The PDK used here is ASAP7 with modified .lib files: the timing, capacitance and power values were changed, while the .lef, .gds and wire RC files are unchanged. All results below are for the modified .lib, and differ from what the original PDK gives.

$ cat src/rtl/abus.sv
`default_nettype none
// ============================================================================
//  Module   : abus
//  Purpose  : 65C02 address-bus datapath (AB, PC hold register, AHL latch).
//  Revision : 1.0  initial release
// ============================================================================
module abus (
   input  logic        clk,
   input  logic        reset,
   input  logic        rdy,
   input  logic [11:0] ab_op,
   input  logic [7:0]  DB,
   input  logic [7:0]  REG,
   input  logic        cond,
   output logic [15:0] AB,
   output logic [15:0] PC
);

   localparam logic [3:0] c_ABH_ZERO  = 4'b0000;
   localparam logic [3:0] c_ABH_STACK = 4'b0001;
   localparam logic [3:0] c_ABH_VECT  = 4'b0011;
   localparam logic [3:0] c_ABH_INC   = 4'b0110;
   localparam logic [3:0] c_ABH_DEC   = 4'b0111;
   localparam logic [3:0] c_ABH_PC    = 4'b1010;
   localparam logic [3:0] c_ABH_DB    = 4'b1110;

   logic [15:0] r_ab;
   logic [15:0] r_pc;
   logic [7:0]  r_ahl;

   logic        w_pc_inc;
   logic        w_pc_load;
   logic        w_ahl_load;
   logic [3:0]  w_abh_sel;
   logic [1:0]  w_abl_sel;
   logic [1:0]  w_abl_op;
   logic        w_abl_ci;

   logic [8:0]  w_abl_sum;
   logic        w_c8;
   logic [7:0]  w_abh;
   logic [7:0]  w_abl_a;
   logic [7:0]  w_abl_b;

   assign w_pc_inc   = ab_op[11];
   assign w_pc_load  = ab_op[10];
   assign w_ahl_load = ab_op[9];
   assign w_abh_sel  = ab_op[8:5];
   assign w_abl_sel  = ab_op[4:3];
   assign w_abl_op   = ab_op[2:1];
   assign w_abl_ci   = ab_op[0];

   // Operand pair for the low-byte adder; bit 8 of the sum carries into ABH.
   always_comb begin
      w_abl_a = 8'h00;
      w_abl_b = 8'h00;
      case (w_abl_op)
         2'b00: begin
            w_abl_a = REG;
            w_abl_b = 8'h00;
         end
         2'b01: begin
            w_abl_a = w_abl_sel[0] ? DB : r_ahl;
            w_abl_b = REG;
         end
         2'b10: begin
            w_abl_a = r_pc[7:0];
            w_abl_b = 8'h00;
         end
         default: begin
            w_abl_a = r_ab[7:0];
            w_abl_b = ((w_abl_sel == 2'b11) && cond) ? DB : 8'h00;
         end
      endcase
   end

   assign w_abl_sum = {1'b0, w_abl_a} + {1'b0, w_abl_b} + {8'h00, w_abl_ci};
   assign w_c8      = w_abl_sum[8];

   // Unused select codes fall to page 0 so the register stays deterministic.
   always_comb begin
      w_abh = 8'h00;
      case (w_abh_sel)
         c_ABH_ZERO:  w_abh = 8'h00;
         c_ABH_STACK: w_abh = 8'h01;
         c_ABH_VECT:  w_abh = 8'hFF;
         c_ABH_INC:   w_abh = r_ab[15:8] + {7'h00, w_c8};
         c_ABH_DEC:   w_abh = r_ab[15:8] + 8'hFF + {7'h00, w_c8};
         c_ABH_PC:    w_abh = r_pc[15:8];
         c_ABH_DB:    w_abh = DB + {7'h00, w_c8};
         default:     w_abh = 8'h00;
      endcase
   end

   always_ff @(posedge clk) begin
      if (reset) begin
         r_ab  <= 16'h0000;
         r_pc  <= 16'h0000;
         r_ahl <= 8'h00;
      end else if (rdy) begin
         r_ab <= {w_abh, w_abl_sum[7:0]};
         if (w_pc_load)
            r_pc <= r_ab + {15'h0000, w_pc_inc};
         if (w_ahl_load)
            r_ahl <= DB;
      end
   end

   assign AB = r_ab;
   assign PC = r_pc;

endmodule
`default_nettype wire

$ cat config.mk
export PLATFORM = asap7
export DESIGN_NAME = abus
export DESIGN_NICKNAME = d
export VERILOG_FILES = /design/src/rtl/abus.sv
export SDC_FILE = /design/constraint.sdc
export NUM_CORES = 1
export LEC_CHECK = 0
export CORE_MARGIN = 0.75
export CORE_UTILIZATION = 31
export CORNER = WC
export DETAILED_ROUTE_END_ITERATION = 16
export DONT_BUFFER_PORTS = 1
export SYNTH_ARGS = -nofsm -noshare
export SYNTH_HDL_FRONTEND = slang
export SYNTH_SLANG_ARGS = --single-unit
export WC_NLDM_LIB_FILES = /design/modified/asap7sc7p5t_AO_RVT_SS_nldm_211120.lib /design/modified/asap7sc7p5t_INVBUF_RVT_SS_nldm_220122.lib /design/modified/asap7sc7p5t_OA_RVT_SS_nldm_211120.lib /design/modified/asap7sc7p5t_SIMPLE_RVT_SS_nldm_211120.lib /design/modified/asap7sc7p5t_SEQ_RVT_SS_nldm_220123.lib
$ cat constraint.sdc
# times in ps, capacitances in fF
create_clock -name clk -period 840 [get_ports clk]
set_input_delay 42 -clock clk [delete_from_list [all_inputs] [get_ports clk]]
set_output_delay 42 -clock clk [all_outputs]
set_load 0.5 [all_outputs]
$ cat asap7_excerpts/config.mk
# Some lines of asap7/config.mk
# A value set with ?= is a default, which the design's own settings replace.
export DONT_USE_CELLS          = *x1p*_ASAP7* *xp*_ASAP7*
export DONT_USE_CELLS          += SDF* ICG*
export IO_PLACER_H             ?= M4
export IO_PLACER_V             ?= M5
export PLACE_DENSITY ?= 0.60
export MIN_ROUTING_LAYER       ?= M2
export MIN_CLK_ROUTING_LAYER   ?= M4
export MAX_ROUTING_LAYER       ?= M7
$ cat asap7_excerpts/tech.lef
# Some lines of asap7/lef/asap7_tech_1x_201209.lef
LAYER M1
  TYPE ROUTING ;
  DIRECTION VERTICAL ;
  PITCH 0.036 ;
  WIDTH 0.018 ;
END M1
LAYER M2
  TYPE ROUTING ;
  DIRECTION HORIZONTAL ;
  WIDTH 0.018 ;
  PITCH 0.045 0.036 ;
END M2
LAYER M3
  TYPE ROUTING ;
  DIRECTION VERTICAL ;
  PITCH 0.036 ;
  WIDTH 0.018 ;
END M3
LAYER M4
  TYPE ROUTING ;
  DIRECTION HORIZONTAL ;
  PITCH 0.048 ;
  WIDTH 0.024 ;
END M4
LAYER M5
  TYPE ROUTING ;
  DIRECTION VERTICAL ;
  PITCH 0.048 ;
  WIDTH 0.024 ;
END M5
LAYER M6
  TYPE ROUTING ;
  DIRECTION HORIZONTAL ;
  PITCH 0.064 ;
  WIDTH 0.032 ;
END M6
LAYER M7
  TYPE ROUTING ;
  DIRECTION VERTICAL ;
  PITCH 0.064 ;
  WIDTH 0.032 ;
  TYPE ROUTING ;
  DIRECTION VERTICAL ;
END M7
# Some lines of asap7/lef/asap7sc7p5t_28_R_1x_220121a.lef
SITE asap7sc7p5t
  CLASS CORE ;
  SIZE 0.054 BY 0.270 ;
END asap7sc7p5t
$ cat asap7_excerpts/setRC.tcl
# Some lines of asap7/setRC.tcl
# Resistance in kohm and capacitance in fF, per um of wire. Final timing uses extracted values instead.
set_layer_rc -layer M2 -resistance 4.62311E-02 -capacitance 1.84542E-01
set_layer_rc -layer M3 -resistance 3.63251E-02 -capacitance 1.53955E-01
set_layer_rc -layer M4 -resistance 2.03083E-02 -capacitance 1.89434E-01
set_layer_rc -layer M5 -resistance 1.93005E-02 -capacitance 1.71593E-01
set_layer_rc -layer M6 -resistance 1.18619E-02 -capacitance 1.76146E-01
set_layer_rc -layer M7 -resistance 1.25311E-02 -capacitance 1.47030E-01
set_wire_rc -signal -resistance 3.23151E-02 -capacitance 1.73323E-01
set_wire_rc -clock -resistance 5.13971E-02 -capacitance 1.44549E-01
$ cat asap7_excerpts/modified/cells.lib
/* modified .lib (not the original values) */
/* Excerpt of the modified library that the flow read. Cells: for some kinds of gate, the type with
   the most total area after synthesis of the first run. It also covers part of the worst setup path
   after layout of the first run. Some of that path's arcs have their delay table, with only the
   index points near the path's slews and loads. Where several tables fit an arc's edges, the
   slowest sets its delay; tables that set no delay on this path are left out. The other tables are
   samples, cut to their first index points. Units and nominal conditions, the same in each file,
   are given once. Everything else is left out. */
/* /design/modified/asap7sc7p5t_AO_RVT_SS_nldm_211120.lib (modified) */
library (asap7sc7p5t_AO_RVT_SS_nldm_211120) {
  delay_model : table_lookup;
  capacitive_load_unit (1,ff);
  leakage_power_unit : "1pW";
  time_unit : "1ps";
  voltage_unit : "1V";
  nom_voltage : 0.63;
  lu_table_template (delay_template_7x7_x1) {
    variable_1 : input_net_transition;
    variable_2 : total_output_net_capacitance;
  }
  power_lut_template (power_template_7x7_x1) {
    variable_1 : input_transition_time;
    variable_2 : total_output_net_capacitance;
  }
  cell (AO21x1_ASAP7_75t_R) {
    area : 0.08748;
    leakage_power () {
      value : 1611.53;
    }
    pin (Y) {
      direction : output;
      function : "(A1 * A2) + (B)";
      max_capacitance : 46.08;
      timing () {
        related_pin : "A2";
        timing_sense : positive_unate;
        timing_type : combinational;
        cell_fall (delay_template_7x7_x1) {
          index_1 ("10, 20, 40");
          index_2 ("0.72, 1.44");
          values ( \
            "24.1489, 27.8633", \
            "26.4881, 30.1938", \
            "31.1463, 34.8029" \
          );
        }
      }
      internal_power () {
        related_pin : "B";
        when : "(!A1 * !A2)";
        rise_power (power_template_7x7_x1) {
          index_1 ("5, 10, 20");
          index_2 ("0.72, 1.44, 2.88");
          values ( \
            "0.0594485, 0.0613987, 0.0628891", \
            "0.0577265, 0.0597522, 0.0613834", \
            "0.0545604, 0.0563527, 0.0583821" \
          );
        }
      }
    }
    pin (A1) {
      direction : input;
      capacitance : 0.463055;
    }
    pin (A2) {
      direction : input;
      capacitance : 0.475427;
    }
    pin (B) {
      direction : input;
      capacitance : 0.476227;
    }
  }
}
/* /design/modified/asap7sc7p5t_INVBUF_RVT_SS_nldm_220122.lib (modified) */
library (asap7sc7p5t_INVBUF_RVT_SS_nldm_211120) {
  lu_table_template (delay_template_7x7_x1) {
    variable_1 : input_net_transition;
    variable_2 : total_output_net_capacitance;
  }
  cell (BUFx2_ASAP7_75t_R) {
    area : 0.0729;
    leakage_power () {
      value : 980.668;
    }
    pin (Y) {
      direction : output;
      function : "A";
      max_capacitance : 92.16;
      timing () {
        related_pin : "A";
        timing_sense : positive_unate;
        timing_type : combinational;
        cell_rise (delay_template_7x7_x1) {
          index_1 ("5, 10");
          index_2 ("1.44, 2.88");
          values ( \
            "21.7223, 26.4373", \
            "23.4107, 28.1468" \
          );
        }
      }
    }
    pin (A) {
      direction : input;
      capacitance : 0.460915;
    }
  }
  cell (INVx1_ASAP7_75t_R) {
    area : 0.04374;
    leakage_power () {
      value : 502.082;
    }
    pin (Y) {
      direction : output;
      function : "!A";
      max_capacitance : 46.08;
      timing () {
        related_pin : "A";
        timing_sense : negative_unate;
        timing_type : combinational;
        cell_fall (delay_template_7x7_x1) {
          index_1 ("5, 10, 20, 40, 80");
          index_2 ("0.72, 1.44, 2.88");
          values ( \
            "4.13139, 5.93625, 9.4911", \
            "5.11964, 6.87225, 10.4608", \
            "6.79386, 8.80423, 12.3719", \
            "9.16108, 12.0021, 16.2813", \
            "12.3545, 16.45, 22.4542" \
          );
        }
      }
    }
    pin (A) {
      direction : input;
      capacitance : 0.422499;
    }
  }
}
/* /design/modified/asap7sc7p5t_OA_RVT_SS_nldm_211120.lib (modified) */
library (asap7sc7p5t_OA_RVT_SS_nldm_211120) {
  lu_table_template (delay_template_7x7_x1) {
    variable_1 : input_net_transition;
    variable_2 : total_output_net_capacitance;
  }
  cell (OA211x2_ASAP7_75t_R) {
    area : 0.11664;
    leakage_power () {
      value : 1863.12;
    }
    pin (Y) {
      direction : output;
      function : "(A1 * B * C) + (A2 * B * C)";
      max_capacitance : 92.16;
      timing () {
        related_pin : "C";
        timing_sense : positive_unate;
        timing_type : combinational;
        when : "(A1 * A2 * B)";
        cell_fall (delay_template_7x7_x1) {
          index_1 ("5, 10, 20, 40");
          index_2 ("1.44, 2.88, 5.76");
          values ( \
            "50.3299, 56.076, 65.0473", \
            "51.7692, 57.4855, 66.4525", \
            "54.8328, 60.5586, 69.4814", \
            "61.5875, 67.2812, 76.2453" \
          );
        }
      }
    }
    pin (A1) {
      direction : input;
      capacitance : 0.425367;
    }
    pin (A2) {
      direction : input;
      capacitance : 0.452519;
    }
    pin (B) {
      direction : input;
      capacitance : 0.343045;
    }
    pin (C) {
      direction : input;
      capacitance : 0.352647;
    }
  }
}
/* /design/modified/asap7sc7p5t_SIMPLE_RVT_SS_nldm_211120.lib (modified) */
library (asap7sc7p5t_SIMPLE_RVT_SS_nldm_211120) {
  lu_table_template (delay_template_7x7_x1) {
    variable_1 : input_net_transition;
    variable_2 : total_output_net_capacitance;
  }
  power_lut_template (power_template_7x7_x1) {
    variable_1 : input_transition_time;
    variable_2 : total_output_net_capacitance;
  }
  cell (AND2x2_ASAP7_75t_R) {
    area : 0.08748;
    leakage_power () {
      value : 1716.43;
    }
    pin (Y) {
      direction : output;
      function : "(A * B)";
      max_capacitance : 92.16;
      timing () {
        related_pin : "A";
        timing_sense : positive_unate;
        timing_type : combinational;
        cell_rise (delay_template_7x7_x1) {
          index_1 ("5, 10");
          index_2 ("1.44, 2.88, 5.76");
          values ( \
            "23.5152, 28.2303, 36.5349", \
            "24.7002, 29.413, 37.7234" \
          );
        }
      }
      internal_power () {
        related_pin : "B";
        rise_power (power_template_7x7_x1) {
          index_1 ("5, 10, 20");
          index_2 ("1.44, 2.88, 5.76");
          values ( \
            "0.0735894, 0.0767959, 0.0796436", \
            "0.0726895, 0.0756835, 0.0786091", \
            "0.0708075, 0.0735804, 0.0763428" \
          );
        }
      }
    }
    pin (A) {
      direction : input;
      capacitance : 0.447496;
    }
    pin (B) {
      direction : input;
      capacitance : 0.490388;
    }
  }
  cell (FAx1_ASAP7_75t_R) {
    area : 0.20412;
    leakage_power () {
      value : 2529.18;
    }
    pin (CON) {
      direction : output;
      function : "(!A * !B) + (!A * !CI) + (!B * !CI)";
      max_capacitance : 46.08;
    }
    pin (SN) {
      direction : output;
      function : "(A * B * !CI) + (A * !B * CI) + (!A * B * CI) + (!A * !B * !CI)";
      max_capacitance : 46.08;
    }
    pin (A) {
      direction : input;
      capacitance : 1.22744;
    }
    pin (B) {
      direction : input;
      capacitance : 1.34303;
    }
    pin (CI) {
      direction : input;
      capacitance : 1.01915;
    }
  }
  cell (MAJx2_ASAP7_75t_R) {
    area : 0.13122;
    pin (Y) {
      direction : output;
      function : "(A * B) + (A * C) + (B * C)";
      max_capacitance : 92.16;
      timing () {
        related_pin : "A";
        timing_sense : positive_unate;
        timing_type : combinational;
        when : "(!B * C)";
        cell_rise (delay_template_7x7_x1) {
          index_1 ("40, 80, 160");
          index_2 ("1.44, 2.88, 5.76");
          values ( \
            "39.709, 45.0342, 54.3715", \
            "49.3785, 54.8411, 64.3647", \
            "62.7403, 68.4041, 77.9887" \
          );
        }
      }
    }
    pin (A) {
      direction : input;
      capacitance : 0.405792;
    }
    pin (B) {
      direction : input;
      capacitance : 0.763748;
    }
    pin (C) {
      direction : input;
      capacitance : 0.644313;
    }
  }
  cell (NAND2x1_ASAP7_75t_R) {
    area : 0.08748;
    leakage_power () {
      value : 989.303;
    }
    pin (Y) {
      direction : output;
      function : "(!A) + (!B)";
      max_capacitance : 46.08;
      timing () {
        related_pin : "B";
        timing_sense : negative_unate;
        timing_type : combinational;
        cell_fall (delay_template_7x7_x1) {
          index_1 ("10, 20");
          index_2 ("0.72, 1.44");
          values ( \
            "9.09151, 11.8283", \
            "11.6045, 14.723" \
          );
        }
      }
    }
    pin (A) {
      direction : input;
      capacitance : 0.934148;
    }
    pin (B) {
      direction : input;
      capacitance : 0.933688;
    }
  }
  cell (NOR2x1_ASAP7_75t_R) {
    area : 0.08748;
    leakage_power () {
      value : 716.841;
    }
    pin (Y) {
      direction : output;
      function : "(!A * !B)";
      max_capacitance : 46.08;
      timing () {
        related_pin : "A";
        timing_sense : negative_unate;
        timing_type : combinational;
        cell_rise (delay_template_7x7_x1) {
          index_1 ("5, 10");
          index_2 ("0.72, 1.44");
          values ( \
            "10.8769, 14.5039", \
            "12.1499, 15.8039" \
          );
        }
      }
    }
    pin (A) {
      direction : input;
      capacitance : 0.883793;
    }
    pin (B) {
      direction : input;
      capacitance : 0.898315;
    }
  }
  cell (OR3x1_ASAP7_75t_R) {
    area : 0.08748;
    leakage_power () {
      value : 913.322;
    }
    pin (Y) {
      direction : output;
      function : "(A) + (B) + (C)";
      max_capacitance : 46.08;
      timing () {
        related_pin : "A";
        timing_sense : positive_unate;
        timing_type : combinational;
        cell_rise (delay_template_7x7_x1) {
          index_1 ("5, 10, 20");
          index_2 ("0.72, 1.44, 2.88");
          values ( \
            "12.3205, 15.4417, 21.4227", \
            "13.4374, 16.574, 22.5831", \
            "15.6649, 18.7848, 24.7256" \
          );
        }
      }
    }
    pin (A) {
      direction : input;
      capacitance : 0.499753;
    }
    pin (B) {
      direction : input;
      capacitance : 0.464922;
    }
    pin (C) {
      direction : input;
      capacitance : 0.465396;
    }
  }
  cell (XNOR2x2_ASAP7_75t_R) {
    area : 0.16038;
    leakage_power () {
      value : 2886.36;
    }
    pin (Y) {
      direction : output;
      function : "(A * B) + (!A * !B)";
      max_capacitance : 92.16;
      timing () {
        related_pin : "A";
        timing_sense : negative_unate;
        timing_type : combinational;
        when : "!B";
        cell_rise (delay_template_7x7_x1) {
          index_1 ("10, 20, 40");
          index_2 ("1.44, 2.88");
          values ( \
            "39.0302, 43.5887", \
            "41.2064, 45.7729", \
            "45.1654, 49.7292" \
          );
        }
      }
    }
    pin (A) {
      direction : input;
      capacitance : 0.956322;
    }
    pin (B) {
      direction : input;
      capacitance : 0.910318;
    }
  }
}
/* /design/modified/asap7sc7p5t_SEQ_RVT_SS_nldm_220123.lib (modified) */
library (asap7sc7p5t_SEQ_RVT_SS_nldm_220123) {
  lu_table_template (delay_template_7x7) {
    variable_1 : input_net_transition;
    variable_2 : total_output_net_capacitance;
  }
  power_lut_template (passive_power_template_7x1) {
    variable_1 : input_transition_time;
  }
  cell (DFFHQNx1_ASAP7_75t_R) {
    area : 0.2916;
    leakage_power () {
      value : 2266.73;
    }
    pin (QN) {
      direction : output;
      function : "IQN";
      max_capacitance : 46.08;
      timing () {
        related_pin : "CLK";
        timing_sense : non_unate;
        timing_type : rising_edge;
        cell_rise (delay_template_7x7) {
          index_1 ("20, 40");
          index_2 ("1.44, 2.88");
          values ( \
            "41.826, 48.2078", \
            "45.2931, 51.6747" \
          );
        }
      }
    }
    pin (CLK) {
      direction : input;
      capacitance : 0.37071;
      internal_power () {
        when : "(!D * !QN)";
        fall_power (passive_power_template_7x1) {
          index_1 ("5, 10");
          values ( \
            "0.230164, 0.229091" \
          );
        }
      }
    }
    pin (D) {
      direction : input;
      capacitance : 0.435523;
    }
    ff (IQN,IQNN) {
      clocked_on : "CLK";
      next_state : "!D";
    }
  }
}
Results with the modified .lib:
Yosys cells after proc, flatten, opt, wreduce, memory -nomap -nowiden
Cells that the tools add are included.
{"block": "totals", "regBits": 40, "in_bits": 32, "output_inout_bits": 32}
{"block": "op_classes", "n_addsub": 7, "n_eq_ne": 9, "muxes": 5, "n_reduce_logical": 5}
{"op": "$pmux 8 s6", "count": 1}
{"op": "$add 8x1->8", "count": 3}
{"op": "$pmux 8 s3", "count": 1}
{"op": "$add 16x1->16", "count": 1}
{"op": "$mux 8", "count": 2}
{"op": "$pmux 8 s2", "count": 1}
{"op": "$add 8x8->9", "count": 1}
{"op": "$add 9x1->9", "count": 1}
{"op": "$add 8x8->8 const B", "count": 1}
{"op": "$eq 4x3->1 const B", "count": 2}
{"op": "$eq 4x4->1 const B", "count": 2}
{"op": "$eq 2x2->1 const B", "count": 2}
{"op": "$eq 4x1->1 const B", "count": 1}
{"op": "$eq 4x2->1 const B", "count": 1}
{"op": "$reduce_and 2->1", "count": 2}
{"op": "$eq 2x1->1 const B", "count": 1}
{"op": "$logic_not 2->1", "count": 1}
{"op": "$reduce_or 2->1", "count": 1}
{"op": "$logic_and 1x1->1", "count": 1}

Logic depth before layout (Yosys ltp)
Gate-level depths: netlist of the first run.
{"block": "depth", "depth_word": 8, "ltp_mapped": 20, "mapped_depth_nobuf": 18}

Least setup slack after synthesis of the first run
No wires, ideal clock.
{"block": "synth_path", "path_kind": "input-to-reg", "start": "in ab_op[3]", "end": "reg r_ab[7] (netlist: AB[7])", "t_arrival_ps": 584.4, "required_ps": 835.9, "path_slack_ps": 251.5, "stages": 20, "path_buffers": 2, "cell_sequence": "INVx1 -> BUFx2 -> NAND2x1 -> OA211x2 -> AO21x1 -> AO21x1 -> FAx1 -> INVx1 -> FAx1 -> MAJx2 -> MAJx2 -> INVx1 -> FAx1 -> INVx1 -> MAJx2 -> AO21x1 -> XNOR2x2 -> NAND2x1 -> OA211x2 -> BUFx2"}
{"block": "synth_between", "elab_chain_len": 6}
{"element": "start: declaration", "line_no": "11", "text": "input logic [11:0] ab_op,"}
{"element": "$eq 2x2->1", "line_no": "72", "text": "w_abl_b = ((w_abl_sel == 2'b11) && cond) ? DB : 8'h00;"}
{"element": "$logic_and 1x1->1", "line_no": "72"}
{"element": "$mux 8", "line_no": "72"}
{"element": "$pmux 8 s2", "line_no": "57", "text": "case (w_abl_op)"}
{"element": "$add 8x8->9 (*)", "line_no": "77", "text": "assign w_abl_sum = {1'b0, w_abl_a} + {1'b0, w_abl_b} + {8'h00, w_abl_ci};"}
{"element": "$add 9x1->9 (*)", "line_no": "77"}
{"element": "end signal: assignment", "line_no": "101", "text": "r_ab <= {w_abh, w_abl_sum[7:0]};"}
{"element": "end: declaration", "line_no": "27", "text": "logic [15:0] r_ab;"}
Mark *: on every way between the ends. The rest lies on a longest branch, timed or not.
A chain may end at the register's enable or synchronous reset.

Worst setup path in the final report of the first run
{"block": "layout_path", "start": "reg r_ahl[0]", "end": "reg r_ab[7] (netlist: AB[7])"}
{"block": "layout_between", "elab_chain_len": 4}
{"element": "start: declaration", "line_no": "29", "text": "logic [7:0] r_ahl;"}
{"element": "start signal: assignment", "line_no": "99", "text": "r_ahl <= 8'h00;"}
{"element": "start signal: assignment", "line_no": "105", "text": "r_ahl <= DB;"}
{"element": "$mux 8", "line_no": "63", "text": "w_abl_a = w_abl_sel[0] ? DB : r_ahl;"}
{"element": "$pmux 8 s3", "line_no": "57"}
{"element": "$add 8x8->9", "line_no": "77"}
{"element": "$add 9x1->9", "line_no": "77"}
No other way between the ends.

Use of the excerpt's cells after synthesis of the first run
{"lib_cell": "DFFHQNx1", "count": 40, "total_area_um2": 11.664}
{"lib_cell": "AO21x1", "count": 37, "total_area_um2": 3.237}
{"lib_cell": "AND2x2", "count": 36, "total_area_um2": 3.149}
{"lib_cell": "NAND2x1", "count": 33, "total_area_um2": 2.887}
{"lib_cell": "OA211x2", "count": 24, "total_area_um2": 2.799}
{"lib_cell": "BUFx2", "count": 37, "total_area_um2": 2.697}
{"lib_cell": "XNOR2x2", "count": 16, "total_area_um2": 2.566}
{"lib_cell": "INVx1", "count": 49, "total_area_um2": 2.143}
{"lib_cell": "NOR2x1", "count": 18, "total_area_um2": 1.575}
{"lib_cell": "OR3x1", "count": 17, "total_area_um2": 1.487}
{"lib_cell": "FAx1", "count": 4, "total_area_um2": 0.816}
{"lib_cell": "MAJx2", "count": 5, "total_area_um2": 0.656}
{"lib_cell": "other types (26)", "count": 120, "total_area_um2": 14.259}
{"lib_cell": "total", "count": 436, "total_area_um2": 49.936}

Worst setup path after layout of the first run, arc by arc
Loads are pin plus wire capacitance. Wire resistance can move a delay away from a plain table lookup.
{"block": "layout_path_start", "path_kind": "reg-to-reg", "launch_clock_arrival_ps": 72.1}
{"lib_cell": "DFFHQNx1", "pins": "CLK->QN", "edge_in_out": "rise->rise", "input_wire_delay_ps": 0.0, "input_transition_ps": 32.7, "output_load_fF": 2.04, "cell_delay_ps": 46.6}
{"lib_cell": "NAND2x1", "pins": "A->Y", "edge_in_out": "rise->fall", "input_wire_delay_ps": 0.1, "input_transition_ps": 24.4, "output_load_fF": 0.41, "cell_delay_ps": 11.9}
{"lib_cell": "OA211x2", "pins": "C->Y", "edge_in_out": "fall->fall", "input_wire_delay_ps": 0.0, "input_transition_ps": 18.5, "output_load_fF": 0.64, "cell_delay_ps": 51.2}
{"lib_cell": "AO21x1", "pins": "B->Y", "edge_in_out": "fall->fall", "input_wire_delay_ps": 0.1, "input_transition_ps": 18.4, "output_load_fF": 0.74, "cell_delay_ps": 28.0}
{"lib_cell": "AO21x1", "pins": "B->Y", "edge_in_out": "fall->fall", "input_wire_delay_ps": 0.1, "input_transition_ps": 12.5, "output_load_fF": 1.10, "cell_delay_ps": 28.8}
{"lib_cell": "FAx1", "pins": "CI->CON", "edge_in_out": "fall->rise", "input_wire_delay_ps": 0.1, "input_transition_ps": 15.4, "output_load_fF": 0.63, "cell_delay_ps": 27.2}
{"lib_cell": "INVx1", "pins": "A->Y", "edge_in_out": "rise->fall", "input_wire_delay_ps": 0.1, "input_transition_ps": 47.4, "output_load_fF": 1.25, "cell_delay_ps": 11.9}
{"lib_cell": "FAx1", "pins": "CI->CON", "edge_in_out": "fall->rise", "input_wire_delay_ps": 0.1, "input_transition_ps": 12.4, "output_load_fF": 1.81, "cell_delay_ps": 40.7}
{"lib_cell": "MAJx2", "pins": "A->Y", "edge_in_out": "rise->rise", "input_wire_delay_ps": 0.1, "input_transition_ps": 74.9, "output_load_fF": 0.83, "cell_delay_ps": 45.8}
{"lib_cell": "MAJx2", "pins": "C->Y", "edge_in_out": "rise->rise", "input_wire_delay_ps": 0.1, "input_transition_ps": 16.0, "output_load_fF": 1.21, "cell_delay_ps": 32.4}
{"lib_cell": "INVx1", "pins": "A->Y", "edge_in_out": "rise->fall", "input_wire_delay_ps": 0.1, "input_transition_ps": 16.8, "output_load_fF": 2.25, "cell_delay_ps": 10.1}
{"lib_cell": "FAx1", "pins": "CI->CON", "edge_in_out": "fall->rise", "input_wire_delay_ps": 0.1, "input_transition_ps": 13.8, "output_load_fF": 0.45, "cell_delay_ps": 24.6}
{"lib_cell": "INVx1", "pins": "A->Y", "edge_in_out": "rise->fall", "input_wire_delay_ps": 0.0, "input_transition_ps": 45.6, "output_load_fF": 1.49, "cell_delay_ps": 12.7}
{"lib_cell": "MAJx2", "pins": "A->Y", "edge_in_out": "fall->fall", "input_wire_delay_ps": 0.1, "input_transition_ps": 13.4, "output_load_fF": 0.62, "cell_delay_ps": 35.2}
{"lib_cell": "AO21x1", "pins": "A2->Y", "edge_in_out": "fall->fall", "input_wire_delay_ps": 0.1, "input_transition_ps": 13.5, "output_load_fF": 1.07, "cell_delay_ps": 26.7}
{"lib_cell": "XNOR2x2", "pins": "A->Y", "edge_in_out": "fall->rise", "input_wire_delay_ps": 0.1, "input_transition_ps": 15.1, "output_load_fF": 1.05, "cell_delay_ps": 38.9}
{"lib_cell": "NAND2x1", "pins": "B->Y", "edge_in_out": "rise->fall", "input_wire_delay_ps": 0.1, "input_transition_ps": 14.5, "output_load_fF": 0.47, "cell_delay_ps": 9.2}
{"lib_cell": "OA211x2", "pins": "C->Y", "edge_in_out": "fall->fall", "input_wire_delay_ps": 0.0, "input_transition_ps": 9.0, "output_load_fF": 0.47, "cell_delay_ps": 47.6}
{"block": "layout_path_end", "t_arrival_ps": 603.2, "required_ps": 908.7, "path_slack_ps": 305.5}

Results with the modified .lib:
==> results of run 1 <==
-- state kept, by name, summed over array words and instances (netlist names) --
register and count:
AB 16, PC 16, r_ahl 8
-- power by group through the flow --
stage / Clock (mW) / Combinational (mW) / Sequential [mW]
global route: 0.0225 / 0.0268 / 0.0273
CTS: 0.0211 / 0.0252 / 0.0271
detailed placement: 0 / 0.0244 / 0.0279
global placement: 0 / 0.0241 / 0.0279
finish: 0.0209 / 0.0252 / 0.0271
floorplan: 0 / 0.0244 / 0.0270
-- cells in the mapped netlist --
master | n | area share, %
OR3x1_ASAP7_75t_R | 17 | 3.0
AND3x1_ASAP7_75t_R | 18 | 3.2
AND2x2_ASAP7_75t_R | 36 | 6.3
BUFx3_ASAP7_75t_R | 4 | 0.70
AO22x1_ASAP7_75t_R | 2 | 0.53
AND2x4_ASAP7_75t_R | 2 | 0.58
XNOR2x1_ASAP7_75t_R | 1 | 0.35
INVx2_ASAP7_75t_R | 1 | 0.12
OR5x1_ASAP7_75t_R | 1 | 0.23
AOI211x1_ASAP7_75t_R | 2 | 0.70
OAI21x1_ASAP7_75t_R | 8 | 1.9
XOR2x2_ASAP7_75t_R | 2 | 0.64
NAND3x1_ASAP7_75t_R | 1 | 0.32
OA22x2_ASAP7_75t_R | 1 | 0.29
OR2x2_ASAP7_75t_R | 4 | 0.70
NAND2x1_ASAP7_75t_R | 33 | 5.8
DFFHQNx1_ASAP7_75t_R | 40 | 23
OA21x2_ASAP7_75t_R | 25 | 5.1
AO21x1_ASAP7_75t_R | 37 | 6.5
AO221x1_ASAP7_75t_R | 4 | 1.2
AOI21x1_ASAP7_75t_R | 8 | 1.9
INVx1_ASAP7_75t_R | 49 | 4.3
OR4x1_ASAP7_75t_R | 7 | 1.4
NOR3x1_ASAP7_75t_R | 1 | 0.32
OA31x2_ASAP7_75t_R | 4 | 1.8
BUFx2_ASAP7_75t_R | 37 | 5.4
AND4x1_ASAP7_75t_R | 2 | 0.41
BUFx6f_ASAP7_75t_R | 4 | 1.2
XNOR2x2_ASAP7_75t_R | 16 | 5.1
OA211x2_ASAP7_75t_R | 24 | 5.6
AOI22x1_ASAP7_75t_R | 2 | 0.58
AOI221x1_ASAP7_75t_R | 4 | 1.6
FAx1_ASAP7_75t_R | 4 | 1.6
OAI22x1_ASAP7_75t_R | 2 | 0.58
AND4x2_ASAP7_75t_R | 1 | 0.23
NOR2x1_ASAP7_75t_R | 18 | 3.2
MAJx2_ASAP7_75t_R | 5 | 1.3
AO32x1_ASAP7_75t_R | 9 | 2.1
-- through the flow --
stage	setup WS, ps	hold WS, ps	instances
final	306	2.16	502
after global routing	288	0.608	502
after CTS	304	0.418	501
after detailed placement	271	40.7	483
after global placement	283	40.2	483
after floorplan	251	44.9	436
-- area by class of cell --
class                      instances  area (um2)  share of cell area, %
multi-input combinational        301        32.4                   64.2
timing repair buffer              11       0.802                   1.59
clock inverter                     3       0.262                  0.519
sequential                        40        11.7                   23.1
clock buffer                       5       0.510                   1.01
tap                               92        2.68                   5.31
inverter                          50        2.20                   4.35
-- cell families (layout without fill, tap and decap cells) --
kind of cell,after synthesis,in the layout,share of synthesized area (%)
compound gates,132,132,30.3
flops,40,40,23.4
xor+xnor,19,19,6.13
fa+ha+maj,9,9,2.95
buf+inv,95,69,11.7
simple gates,141,141,25.6
-- worst register-to-register path, stage delays in order (launching register included) --
cell and delay, ps:
DFFHQNx1_ASAP7_75t_R 47, NAND2x1_ASAP7_75t_R 12, OA211x2_ASAP7_75t_R 51, AO21x1_ASAP7_75t_R 28, AO21x1_ASAP7_75t_R 29, FAx1_ASAP7_75t_R 27, INVx1_ASAP7_75t_R 12, FAx1_ASAP7_75t_R 41
MAJx2_ASAP7_75t_R 46, MAJx2_ASAP7_75t_R 33, INVx1_ASAP7_75t_R 10, FAx1_ASAP7_75t_R 25, INVx1_ASAP7_75t_R 13, MAJx2_ASAP7_75t_R 35, AO21x1_ASAP7_75t_R 27, XNOR2x2_ASAP7_75t_R 39
NAND2x1_ASAP7_75t_R 9, OA211x2_ASAP7_75t_R 48
-- how the worst max path moves through the flow --
stage / slack [ps] / start / end
finish: 306 / r_ahl[0] / AB[7]
global route: 288 / r_ahl[0] / AB[7]
CTS: 304 / r_ahl[0] / AB[7]
detailed placement: 271 / ab_op[3] / AB[7]
global placement: 283 / ab_op[3] / AB[7]
floorplan: 251 / ab_op[3] / AB[7]
-- placed cells by master, fill, tap and decap left out, drive strengths merged --
cell type / count
OAI22: 2
NAND3: 1
OA22: 1
OA31: 4
AO22: 2
AOI211: 2
OR5: 1
AOI221: 4
OR3: 17
XOR2: 2
NOR3: 1
OA211: 24
OR4: 7
OAI21: 8
AO21: 37
MAJ: 5
OA21: 25
AND2: 38
BUF: 16
AOI21: 8
DFFHQN: 40
NAND2: 33
AOI22: 2
AND3: 18
AO32: 9
FA: 4
OR2: 4
AND4: 3
INV: 53
XNOR2: 17
AO221: 4
NOR2: 18
-- per-layer routing --
| metal | share of wire, % | up-vias |
|---|---|---|
| M1 | - | 1416 |
| M2 | 39 | 2005 |
| M7 | 0 | - |
| M3 | 46 | 219 |
| M5 | 4.2 | 0 |
| M4 | 11 | 33 |
| M6 | 0 | 0 |
-- what timing repair did --
item                      4_1_cts  5_1_grt
hold endpoints to repair       18        5
setup buffers                   0        0
resized for setup               0        0
hold buffers                   10        1
==> insert_results.sql, run 1 <==
INSERT INTO impl_metrics (metric_group, metric, value, unit) VALUES
('final_layout', 'final_net_count', '445', ''),
('power', 'total_leakage_power', '467', 'nW'),
('worst_setup_path', 'path_max_fanout', '2', ''),
('drt', 'm4_wirelength', '134', 'um'),
('worst_setup_path', 'cp.depth', '17', ''),
('clocking', 'tritoncts_clock_tree', 'done', ''),
('worst_setup_path', 'timing.critical_path.arrival', '603', 'ps'),
('yosys', 'synth.avg_cell_area', '0.115', 'um2'),
('worst_setup_path', 'crit_path_max_incr_delay', '51', 'ps'),
('floorplan', 'placementRows', '46', ''),
('timing', 'timing.clock.skew', '5.62', 'ps'),
('final_layout', 'layout-area-overhead-vs-synth', '1.25', '%'),
('clocking', 'max-clock-path-buffers', '2', ''),
('timing', 'finalCritPeriodShare', '63.6', '%'),
('grt', 'grt_use_m2', '16.3', '%'),
('grt', 'sum_of_overflow_across_all_layers_after_global_routing', '0', ''),
('floorplan', 'core', '157', 'um2'),
('clocking', 'clockRootBuffer', 'BUFx4_ASAP7_75t_R', ''),
('drt', 'detail_route.wl_per_cell', '2.42', 'um'),
('worst_setup_path', 'timing.rr.start', 'r_ahl[0]', ''),
('run_status', 'status', 'finished, final reports clean', ''),
('worst_setup_path', 'critPathBufInv', '3', ''),
('worst_setup_path', 'crit-reg2reg-capture', 'AB[7]', ''),
('drt', 'drt.antenna.violating_nets', '0', ''),
('placement', 'gpl.final_weighted_congestion', '0.549', ''),
('final_layout', 'antennaDiodeCount', '0', ''),
('clocking', 'tritoncts_num_sinks', '40', ''),
('floorplan', 'die_w', '14.2', 'um'),
('drt', 'm2_length', '468', 'um'),
('yosys', 'post_synth_inst_count', '436', ''),
('final_layout', 'drive_gt1_share', '34.1', '%'),
('grt', 'number_of_global_route_vias_before_repair', '3404', ''),
('timing', 'setup_viol', '0', ''),
('clocking', 'clk-insertion-delay-late', '74', 'ps'),
('power', 'p_total', '0.0732', 'mW'),
('power', 'power.share.sequential', '37.0', '%'),
('floorplan', 'die_footprint', '201', 'um2'),
('final_layout', 'final.fill_count', '737', ''),
('placement', 'dpl-instance-area', '49.0', 'um2'),
('worst_setup_path', 'criticalPathCategory', 'reg -> reg', ''),
('timing', 'timing.final.hold_violations', '0', ''),
('drt', 'vias', '3673', ''),
('grt', 'global_route.peak_usage_layer', 'M2', ''),
('worst_setup_path', 'cpMaxStageDelayCell', 'OA211x2_ASAP7_75t_R', ''),
('power', 'power.switching', '0.0326', 'mW'),
('worst_setup_path', 'startpoint_kind_of_the_worst_setup_timing_path', 'flip-flop', ''),
('placement', 'port-buffer-count', '0', ''),
('placement', 'dp_hpwl', '934', 'um'),
('yosys', 'synth_area', '49.9', 'um2'),
('grt', 'gr-usage-m4', '3.40', '%'),
('timing', 'rsz_0062_raised_after_global_routing', 'no', ''),
('worst_setup_path', 'worst_r2r_setup_slack', '306', 'ps'),
('power', 'ir_worst_vdd', '0.502', 'mV'),
('final_layout', 'final_core_utilization', '32.2', '%'),
('floorplan', 'start_util', '31.8', '%'),
('grt', 'grt_use_m3', '14.3', '%'),
('grt', 'grt_max_degree', '32', ''),
('timing', 'final_max_slew_viol_count', '0', ''),
('drt', 'initial_drt_markers', '161', ''),
('timing', 'period_minus_slack', '534', 'ps'),
('timing', 'max_freq', '1.87', 'GHz'),
('floorplan', 'die_h', '14.2', 'um'),
('drt', 'drt_pre_antenna_iters', '4', ''),
('min_path', 'hold_class', 'in -> reg', ''),
('drt', 'drcViolationCount', '0', ''),
('final_layout', 'final_area', '50.6', 'um2'),
('clocking', 'clock_edge_transition_at_the_registers_on_the_reported_setup_and_hold_paths', '33', 'ps'),
('clocking', 'number_of_h_tree_levels', '2', ''),
('timing', 'maxSlewHeadroom', '45.6', '%'),
('yosys', 'synthesis.nets', '472', ''),
('power', 'cell_internal_power', '0.0401', 'mW');
Power figures use the tool's default switching activity.
==> inputs of run 2 (changes only) <==
clock period = 520 ps   (was 840 ps; I/O delays follow)
Results with the modified .lib:
==> insert_results.sql, run 2 (synthesis gave the netlist of run 1 again) <==
INSERT INTO impl_metrics (metric_group, metric, value, unit) VALUES
('drt', 'initial_drt_markers', '93', ''),
('worst_setup_path', 'timing.critical_path.arrival', '572', 'ps'),
('power', 'power.share.sequential', '37.2', '%'),
('timing', 'timing.final.hold_violations', '0', ''),
('clocking', 'post_cts_resized', '0', ''),
('worst_setup_path', 'cpMaxStageDelayCell', 'OA211x2_ASAP7_75t_R', ''),
('drt', 'detail_route.wl_per_cell', '2.34', 'um'),
('final_layout', 'drive_gt1_share', '36.7', '%'),
('timing', 'max_freq', '1.99', 'GHz'),
('clocking', 'number_of_h_tree_levels', '2', ''),
('worst_setup_path', 'r2r_cells', '17', ''),
('clocking', 'clk-insertion-delay-late', '73', 'ps'),
('grt', 'grt_max_degree', '32', ''),
('clocking', 'tritoncts_num_sinks', '40', ''),
('run_status', 'status', 'finished, final reports clean', ''),
('clocking', 'clock_edge_transition_at_the_registers_on_the_reported_setup_and_hold_paths', '32', 'ps'),
('final_layout', 'layout-area-overhead-vs-synth', '3.88', '%'),
('timing', 'rsz_0062_raised_after_global_routing', 'no', ''),
('placement', 'dp_hpwl', '939', 'um'),
('power', 'sw_frac_of_total', '44.4', '%'),
('drt', 'drcViolationCount', '0', ''),
('drt', 'm4_wirelength', '154', 'um'),
('floorplan', 'die_w', '14.2', 'um'),
('min_path', 'hold_class', 'in -> reg', ''),
('drt', 'via_per_inst', '7.25', ''),
('power', 'power.switching', '0.0524', 'mW'),
('worst_setup_path', 'crit_path_max_incr_delay', '47', 'ps'),
('drt', 'm2_length', '453', 'um'),
('timing', 'maxSlewHeadroom', '46.2', '%'),
('worst_setup_path', 'path_max_fanout', '2', ''),
('final_layout', 'final.fill_count', '724', ''),
('worst_setup_path', 'startpoint_kind_of_the_worst_setup_timing_path', 'flip-flop', ''),
('worst_setup_path', 'type_of_destination_of_the_critical_path', 'flip-flop', ''),
('timing', 'worstMarginPinSlew', '172', 'ps'),
('final_layout', 'mostFrequentLayoutCells', 'INVx1_ASAP7_75t_R (49), DFFHQNx1_ASAP7_75t_R (40), AO21x1_ASAP7_75t_R (37), AND2x2_ASAP7_75t_R (36), NAND2x1_ASAP7_75t_R (32)', ''),
('timing', 'period_minus_slack', '502', 'ps'),
('timing', 'final_max_slew_viol_count', '0', ''),
('floorplan', 'core', '157', 'um2'),
('clocking', 'tritoncts_clock_tree', 'done', ''),
('worst_setup_path', 'critPathBufInv', '3', ''),
('timing', 'totalNegativeSetupSlack', '0', 'ps'),
('clocking', 'clockRootBuffer', 'BUFx4_ASAP7_75t_R', ''),
('placement', 'placed_cells', '490', ''),
('drt', 'detailed_route_wl', '1200', 'um'),
('final_layout', 'fin_cells', '514', ''),
('power', 'p_clk_share', '27.3', '%'),
('worst_setup_path', 'criticalPathCategory', 'reg -> reg', ''),
('grt', 'sum_of_overflow_across_all_layers_after_global_routing', '0', ''),
('placement', 'gpl.final_weighted_congestion', '0.564', ''),
('grt', 'globalRouteTotalUtil', '7.42', '%'),
('drt', 'vias', '3727', ''),
('power', 'total_leakage_power', '483', 'nW'),
('floorplan', 'die_footprint', '201', 'um2'),
('floorplan', 'ioPinCount', '64', ''),
('floorplan', 'placementRows', '46', ''),
('min_path', 'min_delay_path_depth', '3', ''),
('job', 'maxCapViolations', '0', ''),
('timing', 'finalCritPeriodShare', '96.5', '%'),
('power', 'power.share.combinational', '35.6', '%'),
('power', 'cell_internal_power', '0.0650', 'mW'),
('timing', 'whs', '0.493', 'ps'),
('worst_setup_path', 'cp.required', '591', 'ps'),
('clocking', 'max-clock-path-buffers', '2', ''),
('floorplan', 'start_util', '31.8', '%'),
('worst_setup_path', 'crit_family', 'adder cells', ''),
('final_layout', 'final_net_count', '457', ''),
('timing', 'timing.clock.skew', '4.52', 'ps'),
('power', 'pwr_density_cell', '2270', 'nW/um2'),
('grt', 'first_pass_grt_wire_length', '1810', 'um'),
('drt', 'm3_wire_len', '544', 'um'),
('clocking', 'cts-buffers-inserted', '5', ''),
('placement', 'port-buffer-count', '0', ''),
('final_layout', 'antennaDiodeCount', '0', ''),
('grt', 'number_of_global_route_vias_before_repair', '3473', ''),
('drt', 'drt.antenna.violating_nets', '0', ''),
('power', 'ir_worst_vdd', '0.727', 'mV'),
('final_layout', 'layout.cells.most_common', 'INVx1_ASAP7_75t_R', ''),
('timing', 'setup_viol', '0', ''),
('drt', 'drt_pre_antenna_iters', '3', ''),
('worst_setup_path', 'cp_cell_sequence', 'NAND2x1 -> OA211x2 -> AO21x1 -> AO21x1 -> FAx1 -> INVx1 -> FAx1 -> MAJx2 -> MAJx2 -> INVx2 -> FAx1 -> INVx1 -> MAJx2 -> AO21x1 -> XNOR2x2 -> NAND2x1 -> OA211x2', ''),
('worst_setup_path', 'cp.depth', '17', ''),
('floorplan', 'die_h', '14.2', 'um');
run 2: changes by cell type in the layout (fill, tap and decap cells not counted), sizes merged:
| cell | previous run | this run |
|---|---|---|
| BUF | 16 | 28 |
run 2: worst min-delay path, delay by kind of cell:
kind / cells / cell delay [ps]
and+or+nand+nor: 2 / 48
AOI/OAI and AO/OA: 1 / 10
run 2: cell type report:
class,instances,area [um2],area share [%]
clock buffer,5,0.510,0.984
sequential,40,11.7,22.5
clock inverter,3,0.204,0.393
multi-input combinational,301,32.7,63.0
timing repair buffer,23,1.87,3.60
inverter,50,2.26,4.36
tap,92,2.68,5.17
run 2: stage by stage:
stage | util, % | setup slack [ps] | area, um2 | power (mW)
3_3_place_gp | 31.8 | 14.2 | 50.0 | 0.0847
4_1_cts | 32.9 | 6.45 | 51.7 | 0.118
5_1_grt | 33.1 | 2.53 | 51.9 | 0.124
2_1_floorplan | - | -37.2 | 50.6 | 0.0835
6_report | 33.1 | 18.3 | 51.9 | 0.118
3_5_place_dp | 31.8 | 9.54 | 50.0 | 0.0851
run 2: final timing paths:
kind                            startpoint      to  slack [ps]
worst max register to register    r_ahl[0]   AB[7]          18
worst max-delay path              r_ahl[0]   AB[7]          18
worst min-delay path              ab_op[5]  AB[14]         0.5
worst min register to register      AB[15]  AB[15]          51
run 2: routing by layer:
metal	part of all wire, %	up-vias	global-route usage [%]
M1	-	1440	-
M2	38	2038	16.0
M3	45	214	14.1
M4	13	35	4.17
M5	4.3	0	1.98
M6	0	0	0
M7	0	-	0
run 2: power groups by stage:
stage / logic [mW] / registers [mW] / clock network (mW)
after floorplan: 0.0399 / 0.0436 / 0
after global placement: 0.0396 / 0.0451 / 0
after detailed placement: 0.0400 / 0.0451 / 0
after CTS: 0.0420 / 0.0438 / 0.0323
after global routing: 0.0446 / 0.0441 / 0.0349
final: 0.0419 / 0.0438 / 0.0321
run 2: timing repair:
| action | CTS | global route |
|---|---|---|
| setup endpoints to repair | 0 | 1 |
| hold buffers | 14 | 0 |
| setup buffers | 0 | 2 |
| endpoints found under the hold margin | 24 | 0 |
==> inputs of run 3 (changes only) <==
ABC_AREA = 1   (was default)
Results with the modified .lib:
==> insert_results.sql, run 3 <==
INSERT INTO impl_metrics (metric_group, metric, value, unit) VALUES
('power', 'total_leakage_power', '462', 'nW'),
('drt', 'drt_pre_antenna_iters', '3', ''),
('timing', 'worstMarginPinSlew', '153', 'ps'),
('yosys', 'leading_register_cell_type_out_of_synthesis', 'DFFHQNx1_ASAP7_75t_R', ''),
('clocking', 'clock_edge_transition_at_the_registers_on_the_reported_setup_and_hold_paths', '34', 'ps'),
('yosys', 'ys_ff_latch', '40', ''),
('yosys', 'synth_most_common_cell', 'INVx1_ASAP7_75t_R', ''),
('min_path', 'hold_class', 'in -> reg', ''),
('clocking', 'post_cts_resized', '0', ''),
('clocking', 'cts-buffers-inserted', '5', ''),
('clocking', 'cts_hold_buffers', '16', ''),
('placement', 'gpl.final_weighted_congestion', '0.572', ''),
('timing', 'max_freq', '2.08', 'GHz'),
('yosys', 'synth_comb_area_leader', 'simple AND/OR/NAND/NOR gates', ''),
('timing', 'rsz_0062_raised_after_global_routing', 'no', ''),
('timing', 'period_minus_slack', '480', 'ps'),
('worst_setup_path', 'timing.critical_path.arrival', '550', 'ps'),
('yosys', 'synth-simple-area-share', '28.4', '%'),
('final_layout', 'final_net_count', '508', ''),
('drt', 'm4_wirelength', '123', 'um'),
('min_path', 'min_to', 'AB[15]', ''),
('yosys', 'synthDistinctLibCells', '34', ''),
('timing', 'setup_viol', '0', ''),
('clocking', 'clk-insertion-delay-late', '73', 'ps'),
('worst_setup_path', 'worst_r2r_setup_slack', '40', 'ps'),
('power', 'p_total', '0.127', 'mW'),
('timing', 'whs', '4.11', 'ps'),
('drt', 'drt.antenna.violating_nets', '0', ''),
('yosys', 'post_synth_most_frequent_cells', 'INVx1_ASAP7_75t_R (85), NOR2x1_ASAP7_75t_R (54), DFFHQNx1_ASAP7_75t_R (40)', ''),
('yosys', 'synth.avg_cell_area', '0.110', 'um2'),
('final_layout', 'drive_gt1_share', '25.8', '%'),
('final_layout', 'antennaDiodeCount', '0', ''),
('final_layout', 'layout-area-overhead-vs-synth', '5.31', '%'),
('clocking', 'number_of_h_tree_levels', '2', ''),
('clocking', 'post_cts_setup_repair_buffer_count', '0', ''),
('power', 'power.share.combinational', '37.1', '%'),
('yosys', 'synth_top_cell_by_area', 'DFFHQNx1_ASAP7_75t_R', ''),
('power', 'cell_internal_power', '0.0666', 'mW'),
('floorplan', 'placementRows', '47', ''),
('final_layout', 'final.fill_count', '832', ''),
('floorplan', 'die_w', '14.5', 'um'),
('yosys', 'asyncSetResetFlopFracSynth', '0', '%'),
('yosys', 'synth_top_area_share', '22.3', '%'),
('placement', 'preCtsSetupSlack', '35.9', 'ps'),
('yosys', 'ys_seq_area_share', '22.3', '%'),
('floorplan', 'die_h', '14.5', 'um'),
('power', 'sw_frac_of_total', '47.4', '%'),
('timing', 'timing.clock.skew', '4.52', 'ps'),
('grt', 'grt_max_degree', '29', ''),
('drt', 'vias', '3816', ''),
('final_layout', 'mostFrequentLayoutCells', 'INVx1_ASAP7_75t_R (85), NOR2x1_ASAP7_75t_R (54), DFFHQNx1_ASAP7_75t_R (40), AO21x1_ASAP7_75t_R (39), OA21x2_ASAP7_75t_R (39)', ''),
('grt', 'first_pass_grt_wire_length', '1900', 'um'),
('final_layout', 'seq_area', '11.7', 'um2'),
('floorplan', 'start_util', '31.9', '%'),
('drt', 'dr.max_layer_used', 'M5', ''),
('clocking', 'clockRootBuffer', 'BUFx4_ASAP7_75t_R', ''),
('timing', 'timing.final.hold_violations', '0', ''),
('worst_setup_path', 'startpoint_kind_of_the_worst_setup_timing_path', 'flip-flop', ''),
('worst_setup_path', 'path_max_fanout', '7', ''),
('floorplan', 'core', '164', 'um2'),
('drt', 'm3_wire_len', '556', 'um'),
('power', 'ir_worst_vdd', '0.993', 'mV'),
('run_status', 'status', 'finished, final reports clean', ''),
('power', 'power.switching', '0.0603', 'mW'),
('drt', 'm2_length', '491', 'um'),
('job', 'maxCapViolations', '0', ''),
('yosys', 'compound_cell_area_share_of_the_yosys_netlist', '28.1', '%'),
('worst_setup_path', 'crit-reg2reg-capture', 'AB[15]', ''),
('floorplan', 'die_footprint', '210', 'um2'),
('worst_setup_path', 'cp.required', '590', 'ps'),
('drt', 'detailed_route_wl', '1220', 'um'),
('power', 'pwr_density_cell', '2310', 'nW/um2'),
('timing', 'final_max_slew_viol_count', '0', ''),
('min_path', 'timing.hold.worst.start', 'DB[7]', ''),
('final_layout', 'layout.cells.most_common', 'INVx1_ASAP7_75t_R', ''),
('placement', 'port-buffer-count', '0', ''),
('grt', 'globalRouteTotalUtil', '7.23', '%'),
('yosys', 'synth_area', '52.4', 'um2'),
('yosys', 'synthesis.yosys.warnings', '1', ''),
('timing', 'postLayoutSetupSlackWorst', '39.7', 'ps'),
('clocking', 'max-clock-path-buffers', '2', ''),
('yosys', 'synth-adder-area-share', '1.56', '%'),
('yosys', 'post_synth_inst_count', '475', ''),
('yosys', 'synth-xor-area-share', '7.37', '%'),
('drt', 'initial_drt_markers', '62', ''),
('grt', 'sum_of_overflow_across_all_layers_after_global_routing', '0', ''),
('worst_setup_path', 'timing.rr.start', 'AB[0]', ''),
('worst_setup_path', 'type_of_destination_of_the_critical_path', 'flip-flop', ''),
('final_layout', 'total_area_of_multi_input_combinational_cells', '34.3', 'um2'),
('timing', 'totalNegativeSetupSlack', '0', 'ps'),
('drt', 'via_per_inst', '6.73', ''),
('timing', 'finalCritPeriodShare', '92.4', '%'),
('worst_setup_path', 'r2r_cells', '16', ''),
('power', 'power.share.sequential', '35.3', '%'),
('grt', 'number_of_global_route_vias_before_repair', '3586', ''),
('yosys', 'synth.top_cells.by_area', 'DFFHQNx1_ASAP7_75t_R (22%), NOR2x1_ASAP7_75t_R (9.0%), AOI21x1_ASAP7_75t_R (8.5%)', ''),
('placement', 'dp_hpwl', '967', 'um'),
('floorplan', 'ioPinCount', '64', ''),
('yosys', 'synthesis.nets', '511', ''),
('clocking', 'tritoncts_num_sinks', '40', ''),
('drt', 'detail_route.wl_per_cell', '2.15', 'um'),
('timing', 'maxSlewHeadroom', '52.3', '%'),
('worst_setup_path', 'criticalPathCategory', 'reg -> reg', ''),
('power', 'p_clk_share', '27.6', '%'),
('min_path', 'min_delay_path_depth', '4', ''),
('clocking', 'tritoncts_clock_tree', 'done', ''),
('drt', 'drcViolationCount', '0', '');
==> run 3: cell types whose count changed in the layout (fill, tap and decap cells not counted), sizes merged, moves of 15 or more <==
cell	delta
AND2	-29
AOI21	+30
INV	+37
NOR2	+38
XNOR2	-15
XOR2	+20
==> run 3: critical path: stages, from the launching register on <==
cell and delay [ps]:
DFFHQNx1_ASAP7_75t_R 52, NOR2x1_ASAP7_75t_R 16, AO21x1_ASAP7_75t_R 26, AO221x1_ASAP7_75t_R 39, FAx1_ASAP7_75t_R 26, INVx1_ASAP7_75t_R 11, FAx1_ASAP7_75t_R 50, NOR2x1_ASAP7_75t_R 30
AOI21x1_ASAP7_75t_R 19, AOI21x1_ASAP7_75t_R 21, NAND2x1_ASAP7_75t_R 19, OAI21x1_ASAP7_75t_R 37, NOR3x1_ASAP7_75t_R 48, NAND2x2_ASAP7_75t_R 22, OR3x1_ASAP7_75t_R 30, NAND2x1_ASAP7_75t_R 17
AOI21x1_ASAP7_75t_R 12
==> run 3: stage by stage <==
stage / utilization [%] / cell area, um2 / std cells
final: 33.6 / 55.2 / 567
after global routing: 33.6 / 55.2 / 567
after CTS: 33.5 / 55.1 / 566
after detailed placement: 32.2 / 52.9 / 542
after global placement: 32.2 / 52.9 / 542
after floorplan: - / 52.4 / 475
==> run 3: logic make-up after synthesis <==
family          Yosys count
xor+xnor                 24
buf+inv                 119
flops                    40
fa+ha+maj                 4
compound gates          139
simple gates            149
==> run 3: layer usage <==
| layer | global-route usage (%) | vias to the layer above |
|---|---|---|
| M1 | - | 1507 |
| M2 | 16.2 | 2051 |
| M3 | 14.3 | 215 |
| M4 | 2.59 | 43 |
| M5 | 2.02 | 0 |
| M6 | 0 | 0 |
| M7 | 0 | - |
==> run 3: area by class of cell <==
cell class / instances / area share, %
multi-input combinational: 316 / 62.1
sequential: 40 / 21.1
inverter: 88 / 7.05
tap: 94 / 4.97
timing repair buffer: 21 / 2.88
clock buffer: 5 / 0.925
clock inverter: 3 / 0.925
==> run 3: worst max path at each step <==
stage | start | to | slack (ps) | cells after the start
2_1_floorplan | ab_op[1] | AB[10] | 0.2 | 19
3_3_place_gp | ab_op[1] | AB[10] | 45 | 17
3_5_place_dp | ab_op[1] | AB[10] | 36 | 17
4_1_cts | AB[0] | AB[15] | 41 | 16
5_1_grt | AB[0] | AB[10] | 15 | 16
6_report | AB[0] | AB[15] | 40 | 16
==> run 3: power groups by stage <==
stage	Clock, mW	Sequential, mW	Combinational, mW
floorplan	0	0.0438	0.0450
global placement	0	0.0463	0.0449
detailed placement	0	0.0464	0.0454
CTS	0.0358	0.0450	0.0475
global route	0.0382	0.0454	0.0506
finish	0.0352	0.0449	0.0473
